**src/rtl/anabellek_yanitlayici.sv**
```systemverilog
// rtl/anabellek_yanitlayici.sv - iomem word responder driving an 8-bit asynchronous SRAM
// Each word request becomes four byte lanes; write lanes with a clear strobe are skipped.
module anabellek_yanitlayici #(
   parameter int ADR_W    = 19,
   parameter int WAIT_CYC = 1
) (
   input  logic             clk,
   input  logic             resetn,
   input  logic             iomem_valid,
   output logic             iomem_ready,
   input  logic [3:0]       iomem_wstrb,
   input  logic [31:0]      iomem_addr,
   input  logic [31:0]      iomem_wdata,
   output logic [31:0]      iomem_rdata,
   output logic             sram_ce_n,
   output logic             sram_oe_n,
   output logic             sram_we_n,
   output logic [ADR_W-1:0] sram_addr,
   output logic [7:0]       sram_dq_o,
   output logic             sram_dq_oe,
   input  logic [7:0]       sram_dq_i
);

   localparam logic [2:0] S_IDLE = 3'd0;
   localparam logic [2:0] S_RD   = 3'd1;
   localparam logic [2:0] S_WS   = 3'd2;
   localparam logic [2:0] S_WP   = 3'd3;
   localparam logic [2:0] S_WH   = 3'd4;
   localparam logic [2:0] S_DONE = 3'd5;

   localparam logic [2:0] WAIT_LAST = 3'(WAIT_CYC);

   logic [2:0]       st_q, st_d;
   logic [1:0]       lane_q, lane_d;
   logic [2:0]       cnt_q, cnt_d;
   logic [ADR_W-3:0] addr_q, addr_d;
   logic [3:0]       wstrb_q, wstrb_d;
   logic [31:0]      wdata_q, wdata_d;
   logic [31:0]      rdata_q, rdata_d;
   logic             ready_q, ready_d;
   logic             ce_n_q, ce_n_d;
   logic             oe_n_q, oe_n_d;
   logic             we_n_q, we_n_d;
   logic             dq_oe_q, dq_oe_d;
   logic [ADR_W-1:0] sram_addr_q, sram_addr_d;
   logic [7:0]       dq_o_q, dq_o_d;
   logic [3:0]       lanes_above;
   logic             unused_addr_bits;

   assign unused_addr_bits = ^{iomem_addr[31:ADR_W], iomem_addr[1:0]};

   function automatic logic [1:0] low_lane(input logic [3:0] m);
      if (m[0])      return 2'd0;
      else if (m[1]) return 2'd1;
      else if (m[2]) return 2'd2;
      else           return 2'd3;
   endfunction

   always_comb begin
      st_d        = st_q;
      lane_d      = lane_q;
      cnt_d       = cnt_q;
      addr_d      = addr_q;
      wstrb_d     = wstrb_q;
      wdata_d     = wdata_q;
      rdata_d     = rdata_q;
      lanes_above = wstrb_q & (4'b1110 << lane_q);

      case (st_q)
         S_IDLE: begin
            if (iomem_valid) begin
               addr_d  = iomem_addr[ADR_W-1:2];
               wstrb_d = iomem_wstrb;
               wdata_d = iomem_wdata;
               cnt_d   = 3'd0;
               if (iomem_wstrb == 4'b0000) begin
                  st_d   = S_RD;
                  lane_d = 2'd0;
               end else begin
                  st_d   = S_WS;
                  lane_d = low_lane(iomem_wstrb);
               end
            end
         end
         S_RD: begin
            if (cnt_q == WAIT_LAST) begin
               rdata_d[8*lane_q +: 8] = sram_dq_i;
               cnt_d = 3'd0;
               if (lane_q == 2'd3) st_d = S_DONE;
               else                lane_d = lane_q + 2'd1;
            end else begin
               cnt_d = cnt_q + 3'd1;
            end
         end
         S_WS: begin
            st_d  = S_WP;
            cnt_d = 3'd0;
         end
         S_WP: begin
            if (cnt_q == WAIT_LAST) st_d = S_WH;
            else                    cnt_d = cnt_q + 3'd1;
         end
         S_WH: begin
            // Skip straight to the next strobed lane so clear lanes cost nothing.
            if (lanes_above != 4'b0000) begin
               st_d   = S_WS;
               lane_d = low_lane(lanes_above);
            end else begin
               st_d = S_DONE;
            end
         end
         S_DONE:  st_d = S_IDLE;
         default: st_d = S_IDLE;
      endcase

      // Pad controls are decoded from the next state so they toggle with the state flop.
      ready_d     = (st_d == S_DONE);
      ce_n_d      = !((st_d == S_RD) || (st_d == S_WS) || (st_d == S_WP) || (st_d == S_WH));
      oe_n_d      = (st_d != S_RD);
      we_n_d      = (st_d != S_WP);
      dq_oe_d     = (st_d == S_WS) || (st_d == S_WP) || (st_d == S_WH);
      sram_addr_d = {addr_d, lane_d};
      dq_o_d      = wdata_d[8*lane_d +: 8];
   end

   always_ff @(posedge clk or negedge resetn) begin
      if (!resetn) begin
         st_q        <= S_IDLE;
         lane_q      <= 2'd0;
         cnt_q       <= 3'd0;
         addr_q      <= '0;
         wstrb_q     <= 4'd0;
         wdata_q     <= 32'd0;
         rdata_q     <= 32'd0;
         ready_q     <= 1'b0;
         ce_n_q      <= 1'b1;
         oe_n_q      <= 1'b1;
         we_n_q      <= 1'b1;
         dq_oe_q     <= 1'b0;
         sram_addr_q <= '0;
         dq_o_q      <= 8'd0;
      end else begin
         st_q        <= st_d;
         lane_q      <= lane_d;
         cnt_q       <= cnt_d;
         addr_q      <= addr_d;
         wstrb_q     <= wstrb_d;
         wdata_q     <= wdata_d;
         rdata_q     <= rdata_d;
         ready_q     <= ready_d;
         ce_n_q      <= ce_n_d;
         oe_n_q      <= oe_n_d;
         we_n_q      <= we_n_d;
         dq_oe_q     <= dq_oe_d;
         sram_addr_q <= sram_addr_d;
         dq_o_q      <= dq_o_d;
      end
   end

   assign iomem_ready = ready_q;
   assign iomem_rdata = rdata_q;
   assign sram_ce_n   = ce_n_q;
   assign sram_oe_n   = oe_n_q;
   assign sram_we_n   = we_n_q;
   assign sram_addr   = sram_addr_q;
   assign sram_dq_o   = dq_o_q;
   assign sram_dq_oe  = dq_oe_q;

endmodule
```
**config.mk**
```make
export PLATFORM = ihp-sg13g2
export DESIGN_NAME = anabellek_yanitlayici
export DESIGN_NICKNAME = d
export VERILOG_FILES = /design/src/rtl/anabellek_yanitlayici.sv
export SDC_FILE = /design/constraint.sdc
export NUM_CORES = 1
export LEC_CHECK = 0
export ABC_CLOCK_PERIOD_IN_PS = 1600
export BUFFER_PORTS_ARGS = -buffer_cell sg13g2_buf_4
export CORE_AREA = 18 18 142 145
export DETAILED_ROUTE_END_ITERATION = 8
export DIE_AREA = 0 0 160 163
export PLACE_DENSITY = 0.85
export SYNTH_ARGS = -nofsm -noshare
export SYNTH_HDL_FRONTEND = slang
export SYNTH_SLANG_ARGS = --single-unit
```
**constraint.sdc**
```tcl
create_clock -name clk -period 1.6 [get_ports clk]
set_input_delay 0.16 -clock clk [delete_from_list [all_inputs] [get_ports clk]]
set_output_delay 0.16 -clock clk [all_outputs]
set_load 0.01 [all_outputs]
```
==> metrics.md, run 1 <==
| Metric | Value |
|---|---|
| CTS tree | done |
| Minimum clock period | between 1000 and 1500 ps |
| Core Util, Final | 0.698 |
| Top FF cell, synth | dfrbpq_1 |
| Status | finished, violations left |
| Highest Clock Rate | 718 MHz |
| WL Metal3 | 6610 µm |
| Yosys reg bits | 105 |
| Total die area | 26100 µm² |
| Data arrival, critical path | 1610 ps |
| Initial core utilization | 0.510 |
| Clock Pin Slew Worst Setup and Hold Paths | about 40 ps |
| Worst setup SP type | register |
| FILL cells | 639 |
| Wire length on Metal4 | 107 µm |
| Worst clock skew | between 6 and 7 ps |
| WL Metal2 | 8350 µm |
| Commonest non-fill, non-tap cell in the layout | buf_4 |
| Power per cell area | 972 nW/µm² |
| Placement Rows | 33 |
| Vias per cell | around 5.8 |
| Worst Path Max Fanout | 8 |
| Initial antenna violation count | 0 |
| Maximum clock insertion buffer count | 2 |
| Sequential area share after synthesis | 0.655 |
| Failing checks | max-fanout violations |
| Slew HR | 0.880 |
| H-tree levels | 4 |
| Avg Cell Area, Syn | 26.5 µm² |
| Die Width | 160 µm |
| Core region area | 15400 µm² |
| Antenna Violating Nets Remaining | 0 |
| Drt first-iter violations | 126 |
| Proportion of layout cells with a drive suffix above 1 | 0.314 |
| Most frequent cells in the layout | buf_4, dfrbpq_1, mux2_1 |
| HP Class | in2reg |
| Routed wire per std cell | ~30 µm |
| Synth cell types | 27 |
| Vias | 2912 |
| Worst setup EP type | register |
| Tap cell count | 0 |
| Vias in the first global route | 3169 |
| Setup Buffers After CTS | 0 |
| RSZ-0062 raised after global routing | no |
| # placed instances | around 460 |
| Largest net degree at the start of global routing | 17 |
| Number of max-cap violations | 0 |
| Final Setup Violations | 0 |
| Num CTS Buffers | 17 |
| Synth Net Count | about 380 |
| Ant diodes | 0 |
| Least-Margin Pin Slew | roughly 300 ps |
| Max Slew Vio Count | 0 |
| TritonRoute pass-1 iters | 4 |
| Total Routed Length | 15100 µm |
| Total gr overflow | 0 |
| Non-filler instance count after layout | 503 |
| Post-Syn Area | 7850 µm² |
| LEAKAGE | a little under 0.4 µW |
| Fin crit share | 0.870 |
| # nets final | just under 600 |
| DRC violation count after routing | 0 |
| HPWL after DPL | 11600 µm |
| Post-Syn Instances | just under 300 |
| IO buf count | roughly 130 |
| Worst-skew pair later-pin latency | about 340 ps |
| Total GRT Usage | 0.0784 |
| Die Ht | 163 µm |
| Clk sinks | 105 |
| IO Pins | 143 |
| Synth warn | 1 |
| Max-fanout violation count | 1 |
| Peak VDD IR | 0.0123 V |
| Fin Hold WS | approximately 28 ps |
| Root Buffer Master | buf_4 |
| GP Congestion | 0.525 |
| First-pass GRT wire length | 22600 µm |
| WP data required | 1820 ps |
| Area delta synth->final | 36.9% |
| Crit path kind | reg2reg |
| Final Hold Fails | 0 |
| Setup_tns | 0 ps |
## cell type report
class / count / area (µm²) / share of cell area
Inverter: 14 / 76.2 / 0.00709
Sequential cell: 105 / 5140 / 0.479
Timing Repair Buffer: 196 / 2600 / 0.242
Clock buffer: 17 / 392 / 0.0365
Clock inverter: 7 / 38.1 / 0.00355
Multi-Input combinational cell: 164 / 2490 / 0.232
## layer usage
layer | vias up | GRT usage | part of all wire
Metal1 | 1548 | - | -
Metal2 | 1334 | 0.199 | 0.55
Metal3 | 30 | 0.124 | 0.44
Metal4 | 0 | 0 | 0.0071
Metal5 | - | 0 | 0
## cell usage after synthesis, types with 2 or more instances
library cell,number,area share
nor2_1,8,0.0074
nor3_2,2,0.0042
inv_1,14,0.0097
o21ai_1,16,0.018
nor2b_1,5,0.0058
buf_2,3,0.0035
mux4_1,8,0.039
buf_4,3,0.0055
nor4_1,2,0.0028
mux2_1,81,0.19
or2_1,2,0.0023
and2_1,2,0.0023
dfrbpq_1,105,0.66
nand2b_1,4,0.0046
a21oi_1,8,0.0092
or3_1,2,0.0032
nand3_1,6,0.0069
nor3_1,3,0.0035
a21o_1,3,0.0049
nor2b_2,2,0.0032
buf_1,6,0.0055
nand2_1,6,0.0055
## stage by stage
step	worst slack [ps]	total power [µW]	instance area [µm²]
after floorplan	233	7610	7850
final	208	10400	10700
after CTS	208	10500	10400
after global placement	227	9000	9920
after detailed placement	216	9090	9920
after global routing	88.8	11000	10700
## critical path: stages (launching register included)
cell and delay (ps):
dfrbpq_1 260, nor2b_2 160, nand3_1 130, or3_1 170, a221oi_1 180, buf_2 210, mux4_1 160
## path summary, 6_finish.rpt
path / startpoint / to / slack [ps] / depth (start not counted)
min: sram_dq_i[2] / iomem_rdata[26] / 30 / 2
max: st_q[0] / sram_dq_o[3] / 210 / 6
min in group asynchronous: resetn / wdata_q[1] / 390 / 2
max reg2reg: st_q[0] / sram_dq_o[3] / 210 / 6
max in group asynchronous: resetn / sram_dq_o[3] / 690 / 4
min reg2reg: iomem_rdata[11] / iomem_rdata[11] / 320 / 1
## power by group
part           internal (µW)  switching (µW)  total [µW]
combinational           2090            1230        3310
clock                    768             616        1380
sequential              5320             420        5740
total                   8180            2260       10400
## timing repair
action                                  4_1_cts  5_1_grt
endpoints found under the setup margin        0        0
gates resized for setup                       0        0
hold endpoints to repair                      2       23
hold buffers                                  2       22
## state kept, by name, summed over array words and instances, names as in the netlist
| register | flops |
|---|---|
| addr_q | 1 |
| cnt_q | 3 |
| iomem_rdata | 32 |
| iomem_ready | 1 |
| sram_addr | 18 |
| sram_ce_n | 1 |
| sram_dq_o | 8 |
| sram_dq_oe | 1 |
| sram_oe_n | 1 |
| sram_we_n | 1 |
| st_q | 3 |
| wdata_q | 32 |
| wstrb_q | 3 |
## kinds of logic (layout without fill, tap and decap cells)
group	Yosys count	in the layout	share of synthesized area
buf+inv	27	234	0.0273
simple gates	46	46	0.0559
mux	89	89	0.226
flops	105	105	0.655
compound gates	29	29	0.0358
Power figures use the tool's default switching activity.
==> run 2: changes to the inputs <==
--- a/config.mk
+++ b/config.mk
@@ -11,6 +11,7 @@
 export DETAILED_ROUTE_END_ITERATION = 8
 export DIE_AREA = 0 0 160 163
 export PLACE_DENSITY = 0.85
+export SETUP_SLACK_MARGIN = 0.5
 export SYNTH_ARGS = -nofsm -noshare
 export SYNTH_HDL_FRONTEND = slang
 export SYNTH_SLANG_ARGS = --single-unit
==> run 2 against run 1 <==
Net effect: the run still ends with max-fanout violations unresolved; design area up 3.1%; worst hold slack worse by 7.4 ps; register-to-register slack better by 140 ps; cell count up 3.8%; utilization up 2.1 points; non-clock buffer count up 19; critical path type unchanged; largest cell class unchanged; largest power group unchanged.
==> metrics.md, run 2 (same netlist as run 1, synthesis figures left out) <==
| Metric | Value |
|---|---|
| HP Class | in2reg |
| Initial antenna violation count | 0 (unchanged) |
| FILL cells | 612 (-4.2%) |
| DRC violation count after routing | 0 (unchanged) |
| Maximum clock insertion buffer count | 2 (unchanged) |
| Clk sinks | 105 (unchanged) |
| Total Routed Length | 15800 µm (+4.6%) |
| Total GRT Usage | 0.0822 (+0.00377) |
| Highest Clock Rate | 800 MHz (+11%) |
| Slew HR | 0.880 (about the same) |
| Proportion of layout cells with a drive suffix above 1 | 0.351 (+0.0365) |
| Num CTS Buffers | 17 (unchanged) |
| Non-filler instance count after layout | 522 (+3.8%) |
| Largest net degree at the start of global routing | 17 (unchanged) |
| Final Hold Fails | 0 (unchanged) |
| Total die area | 26100 µm² (unchanged) |
| Metal2 Usage GRT | 0.210 (+0.0110) |
| CTS tree | done |
| Routed wire per std cell | 30.2 µm (+0.77%) |
| Core region area | 15400 µm² (unchanged) |
| Minimum clock period | 1250 ps (-143 ps) |
| Failing checks | max-fanout violations |
| Tap cell count | 0 (unchanged) |
| Final Setup Violations | 0 (unchanged) |
| Least-Margin Pin Slew | 302 ps (+1.23 ps) |
| Worst Path Max Fanout | 6 (-2) |
| Metal4 global-route usage | 0.00124 (+0.00124) |
| Root Buffer Master | buf_4 |
| Number of max-cap violations | 0 (unchanged) |
| HPWL after DPL | 11500 µm (-0.51%) |
| Most frequent cells in the layout | buf_4, dfrbpq_1, mux2_1 |
| GP Congestion | 0.531 (+1.0%) |
| Commonest non-fill, non-tap cell in the layout | buf_4 |
| Total gr overflow | 0 (unchanged) |
| WP data required | 1810 ps (about the same) |
| Clock Pin Slew Worst Setup and Hold Paths | 40 ps (about the same) |
| Vias in the first global route | 3302 (+4.2%) |
| Vias per cell | 5.82 (+0.50%) |
| Placement Rows | 33 (unchanged) |
| First-pass GRT wire length | 23900 µm (+5.8%) |
| Area delta synth->final | 41.1% |
| LEAKAGE | 0.381 µW (-3.2%) |
| Crit path kind | reg2reg |
| H-tree levels | 4 (unchanged) |
| Die Width | 160 µm (unchanged) |
| Sequential cell area | 5150 µm² (+0.18%) |
| IO Pins | 143 (unchanged) |
| Fin crit share | 0.781 (-0.0892) |
| Worst Setup SP | st_q[0] |
| Worst setup EP type | register |
| Peak VDD IR | 0.0139 V (+13%) |
| # nets final | 596 (+3.3%) |
| Metal3 Track Usage GR | 0.128 (+0.00398) |
| Worst clock skew | 6.50 ps (+0.150 ps) |
| Setup_tns | 0 ps (unchanged) |
| Worst-skew pair later-pin latency | 340 ps (about the same) |
| GR peak layer | Metal2 |
| TritonRoute pass-1 iters | 4 (unchanged) |
| Status | finished, violations left |
| Antenna Violating Nets Remaining | 0 (unchanged) |
| Worst setup SP type | register |
| Initial core utilization | 0.510 (unchanged) |
| Die Ht | 163 µm (unchanged) |
| RSZ-0062 raised after global routing | yes |
| # placed instances | 452 (-0.66%) |
| Vias | 3037 (+4.3%) |
| Drt first-iter violations | 139 (+10%) |
| Power per cell area | 969 nW/µm² (-0.23%) |
| Max-fanout violation count | 1 (unchanged) |
| Multi-input logic area | 2530 µm² (+1.4%) |
| Hold path start | iomem_wstrb[2] |
| Ant diodes | 0 (unchanged) |
| Worst reg2reg startpoint | st_q[0] |
| Max Slew Vio Count | 0 (unchanged) |
| IO buf count | 127 (unchanged) |
| Data arrival, critical path | 1460 ps (-150 ps) |
run 2: cell types whose count changed in the layout (fill, tap and decap cells not counted), sizes merged:
| cell | delta |
|---|---|
| buf | +18 |
| dlygate4sd3 | +1 |
run 2: timing repair:
action | 4_1_cts | 5_1_grt
setup endpoints to repair | 79 | 80
resized for setup | 23 | 17
setup buffers | 15 | 6
hold buffers | 4 | 21
pin swaps | 5 | 7
hold endpoints to repair | 4 | 34
run 2: per-layer routing:
| layer | wire, µm | part of all wire |
|---|---|---|
| Metal2 | 8770 | 0.56 |
| Metal3 | 6740 | 0.43 |
| Metal4 | 252 | 0.016 |
| Metal5 | 0 | 0 |
run 2: worst max-delay path: stages, from the launching register on:
cell	delay, ps
dfrbpq_2	210
nor2b_2	120
nand3_1	120
or3_1	170
a221oi_1	190
buf_4	180
mux4_1	140
run 2: path summary, 6_finish.rpt:
check / to / slack [ps] / cells past startpoint
hold / removal: wstrb_q[2] / 20 / 3
setup reg to reg: sram_dq_o[3] / 350 / 6
max in group asynchronous: sram_addr[15] / 680 / 4
min in group asynchronous: wdata_q[8] / 400 / 2
setup / recovery: sram_dq_o[3] / 350 / 6
hold reg to reg: wdata_q[12] / 320 / 1
run 2: stage by stage:
stage               hold WS, ps  area [µm²]   util  total power (µW)  worst slack (ps)
floorplan                   256        7870      -              7620               242
global placement            306        9890  0.643              8980               141
detailed placement          312        9890  0.643              9100              97.9
CTS                       0.159       10600  0.688             10700               349
global route             -0.105       11100  0.720             11300               226
finish                     20.2       11100  0.720             10700               350
run 2: final cells by class:
type                    count  area share
multi-input cells         164       0.228
clock buffers              17      0.0354
inverters                  14     0.00704
repair buffers            215       0.261
flip-flops and latches    105       0.465
clock inverters             7     0.00344
run 2: power breakdown:
| part | switching (µW) | internal [µW] |
|---|---|---|
| Clock | 614 | 768 |
| Combinational | 1340 | 2280 |
| Sequential | 408 | 5330 |
==> run 3: changes to the inputs <==
--- a/config.mk
+++ b/config.mk
@@ -5,12 +5,13 @@
 export SDC_FILE = /design/constraint.sdc
 export NUM_CORES = 1
 export LEC_CHECK = 0
-export ABC_CLOCK_PERIOD_IN_PS = 1600
+export ABC_AREA = 1
+export ABC_CLOCK_PERIOD_IN_PS = 1100
 export BUFFER_PORTS_ARGS = -buffer_cell sg13g2_buf_4
-export CORE_AREA = 18 18 142 145
+export CORE_AREA = 18 18 152 155
 export DETAILED_ROUTE_END_ITERATION = 8
-export DIE_AREA = 0 0 160 163
-export PLACE_DENSITY = 0.85
+export DIE_AREA = 0 0 170 173
+export PLACE_DENSITY = 0.8
 export SETUP_SLACK_MARGIN = 0.5
 export SYNTH_ARGS = -nofsm -noshare
 export SYNTH_HDL_FRONTEND = slang
==> constraint.sdc (replaced) <==
create_clock -name clk -period 1.1 [get_ports clk]
set_input_delay 0.11 -clock clk [delete_from_list [all_inputs] [get_ports clk]]
set_output_delay 0.11 -clock clk [all_outputs]
set_load 0.01 [all_outputs]
==> run 3 against run 2 <==
Net effect: the run ends with max-fanout violations, negative setup slack unresolved; clock-buffer cell count up 8; first-iteration DRC count rose to 3.1 times the previous value; flip-flop and latch count unchanged; fmax down 1.0%; via count up 59%; total power up 74%; register-to-register slack worse by 510 ps; cell count up 62%.
==> metrics.md, run 3 <==
| Metric | Value |
|---|---|
| # nets final | 911 (+53%) |
| Post-Syn Area | 8310 µm² (+5.8%) |
| Vias in the first global route | 4497 (+36%) |
| Worst clock skew | 13.5 ps (+6.97 ps) |
| Max Slew Vio Count | 0 (unchanged) |
| Clock Pin Slew Worst Setup and Hold Paths | 40 ps (about the same) |
| Vias per cell | 5.73 (-1.6%) |
| Final Hold Fails | 0 (unchanged) |
| FILL cells | 647 (+5.7%) |
| Most common cell in the netlist | dfrbpq_1 |
| Number of max-cap violations | 0 (unchanged) |
| Core region area | 18200 µm² (+18%) |
| TritonRoute pass-1 iters | 4 (unchanged) |
| Tap cell count | 0 (unchanged) |
| LEAKAGE | 0.437 µW (+15%) |
| IO buf count | 127 (unchanged) |
| Initial antenna violation count | 0 (unchanged) |
| # placed instances | 691 (+53%) |
| GP Congestion | 0.526 (-0.94%) |
| Initial core utilization | 0.458 (-0.0527) |
| Total die area | 29400 µm² (+13%) |
| H-tree levels | 4 (unchanged) |
| DRC violation count after routing | 0 (unchanged) |
| Area contributors post-synth | dfrbpq_1, nand2_1, o21ai_1 |
| Synth top area share | 0.619 (-0.0360) |
| Crit path buf inv count | 5 (+4) |
| Peak VDD IR | 0.0204 V (+47%) |
| WP data required | 1320 ps (-490 ps) |
| Total GRT Usage | 0.0987 (+0.0165) |
| Num CTS Buffers | 17 (unchanged) |
| Fin crit share | 1.15 (+0.367) |
| Area delta synth->final | 67.0% |
| Cell chain of the critical path | inv_4 -> nand3_1 -> buf_4 -> buf_8 -> inv_8 -> nand2_2 -> nor2b_2 -> nand2_2 -> buf_2 -> nand2_2 -> nand3_1 -> nand2_1 |
| Highest Clock Rate | 792 MHz (-1.0%) |
| Worst-skew pair later-pin latency | 340 ps (about the same) |
| Routed wire per std cell | 28.1 µm (-6.9%) |
| Clk sinks | 105 (unchanged) |
| Post-Syn Instances | 473 (+60%) |
| RSZ-0062 raised after global routing | yes |
| Die Width | 170 µm (+6.3%) |
| HP Class | in2reg |
| Worst setup SP type | register |
| CTS tree | done |
| Total gr overflow | 0 (unchanged) |
| Multi-input logic area | 2750 µm² (+8.7%) |
| Slew HR | 0.909 (+0.0296) |
| Total Routed Length | 23700 µm (+51%) |
| Status | finished, violations left |
| Fin worst setup slack | -162 ps (-513 ps) |
| Failing checks | max-fanout violations, negative setup slack |
| Minimum clock period | 1260 ps (+12.6 ps) |
| Maximum clock insertion buffer count | 2 (unchanged) |
| Most frequent cells in the layout | buf_1, buf_8, buf_4 |
| Proportion of layout cells with a drive suffix above 1 | 0.372 (+0.0210) |
| Max stage delay cell, worst path | dfrbpq_2 |
| Synth area leader | dfrbpq_1 |
| Worst Path Max Fanout | 4 (-2) |
| HPWL after DPL | 14400 µm (+25%) |
| Antenna Violating Nets Remaining | 0 (unchanged) |
| Placement Rows | 36 (+9.1%) |
| Data arrival, critical path | 1480 ps (+20 ps) |
| Crit path kind | reg2reg |
| Root Buffer Master | buf_4 |
| Commonest non-fill, non-tap cell in the layout | buf_1 |
| Largest net degree at the start of global routing | 17 (unchanged) |
| Fin Hold WS | 26.0 ps (+5.86 ps) |
| Ant diodes | 0 (unchanged) |
| CP max stage delay | 220 ps (about the same) |
| Delay-heaviest family, CP | simple AND/OR/NAND/NOR gates |
| Synth cell types | 23 (-15%) |
| Core Util, Final | 0.764 (+0.0442) |
| Worst setup EP type | register |
| Non-filler instance count after layout | 845 (+62%) |
| Synth warn | 1 (unchanged) |
| Yosys reg bits | 105 (unchanged) |
| Final Setup Violations | 67 (+67) |
| Vias | 4838 (+59%) |
| CP most frequent cell | nand2_2 |
| Die Ht | 173 µm (+6.1%) |
| Power per cell area | 1350 nW/µm² (+39%) |
| Max-fanout violation count | 1 (unchanged) |
| Avg Cell Area, Syn | 17.6 µm² (-34%) |
| Synth top cells by count | dfrbpq_1, nand2_1, o21ai_1 |
| Least-Margin Pin Slew | 228 ps (-74.2 ps) |
| IO Pins | 143 (unchanged) |
| Drt first-iter violations | 426 (+210%) |
| First-pass GRT wire length | 32600 µm (+36%) |
| Synth Net Count | 552 (+47%) |
| Top FF cell, synth | dfrbpq_1 |
| Sequential cell area | 5250 µm² (+1.9%) |
| Setup WS pre-CTS | -96.2 ps (-194 ps) |
| Sequential area share after synthesis | 0.619 (-0.0360) |
-- run 3: cell count changes in the layout (fill, tap and decap cells not counted), moves of 25 or more --
| cell | previous run | this run |
|---|---|---|
| nand2_1 | 6 | 67 |
| buf_4 | 135 | 72 |
| mux2_1 | 81 | 17 |
| inv_1 | 20 | 60 |
| nand2_2 | 0 | 25 |
| nand2b_1 | 4 | 35 |
| dfrbpq_2 | 5 | 60 |
| buf_1 | 42 | 159 |
| buf_8 | 23 | 105 |
| dfrbpq_1 | 100 | 45 |
| nand3_1 | 6 | 41 |
| o21ai_1 | 16 | 69 |
-- run 3: logic make-up (layout without fill, tap and decap cells) --
| kind of cell | Yosys count | in the layout | synth area share |
|---|---|---|---|
| compound gates | 77 | 77 | 0.0845 |
| xor+xnor | 1 | 1 | 0.00175 |
| buf+inv | 83 | 455 | 0.0679 |
| flops | 105 | 105 | 0.619 |
| mux | 17 | 17 | 0.0371 |
| simple gates | 190 | 190 | 0.190 |
-- run 3: final timing paths --
check | slack, ps | startpoint | endpoint | depth (start not counted)
min reg2reg | 320 | iomem_rdata[28] | iomem_rdata[28] | 2
max in group asynchronous | 710 | resetn | iomem_rdata[6] | 3
max reg2reg | -160 | st_q[2] | sram_dq_o[6] | 12
min | 30 | iomem_wdata[14] | wdata_q[14] | 3
max | -160 | st_q[2] | sram_dq_o[6] | 12
min in group asynchronous | 90 | resetn | iomem_rdata[11] | 2
-- run 3: worst reg2reg max path: cells and delay by family (launching register included) --
family,cells,stage delay (ps)
flip-flops,1,220
buffers and inverters,5,370
AND/OR/NAND/NOR,7,550
-- run 3: power breakdown --
group | internal, µW | total (µW) | switching (µW)
Combinational | 4670 | 8070 | 3400
Clock | 1200 | 2180 | 982
Sequential | 7730 | 8460 | 722
-- run 3: area by class of cell --
cell class,count,area share
sequential,105,0.379
multi-input combinational,285,0.198
clock buffer,25,0.0324
inverter,64,0.0281
timing repair buffer,359,0.360
clock inverter,7,0.00275
-- run 3: routing by layer --
layer   share of wire  global-route usage  vias to the layer above  wire length, µm
Metal1              -                   -                     2337                -
Metal2           0.57               0.282                     2241            13500
Metal3           0.34               0.121                      256             8020
Metal4          0.092              0.0111                        4             2170
Metal5         0.0030                   0                        -               72
-- run 3: through the flow --
step	TNS, ps	instance area [µm²]	power [µW]
2_1_floorplan	0	8370	10700
3_3_place_gp	-702	10900	13200
3_5_place_dp	-1530	10900	13500
4_1_cts	-448	13200	17700
5_1_grt	-12280	13900	19600
6_report	-5290	13900	18700
-- run 3: timing repair --
item | in CTS | in global routing
endpoints found under the setup margin | 169 | 169
pin swaps | 25 | 38
hold endpoints to repair | 30 | 2
hold buffers | 25 | 1
setup buffers | 62 | 34
gates resized for setup | 170 | 57
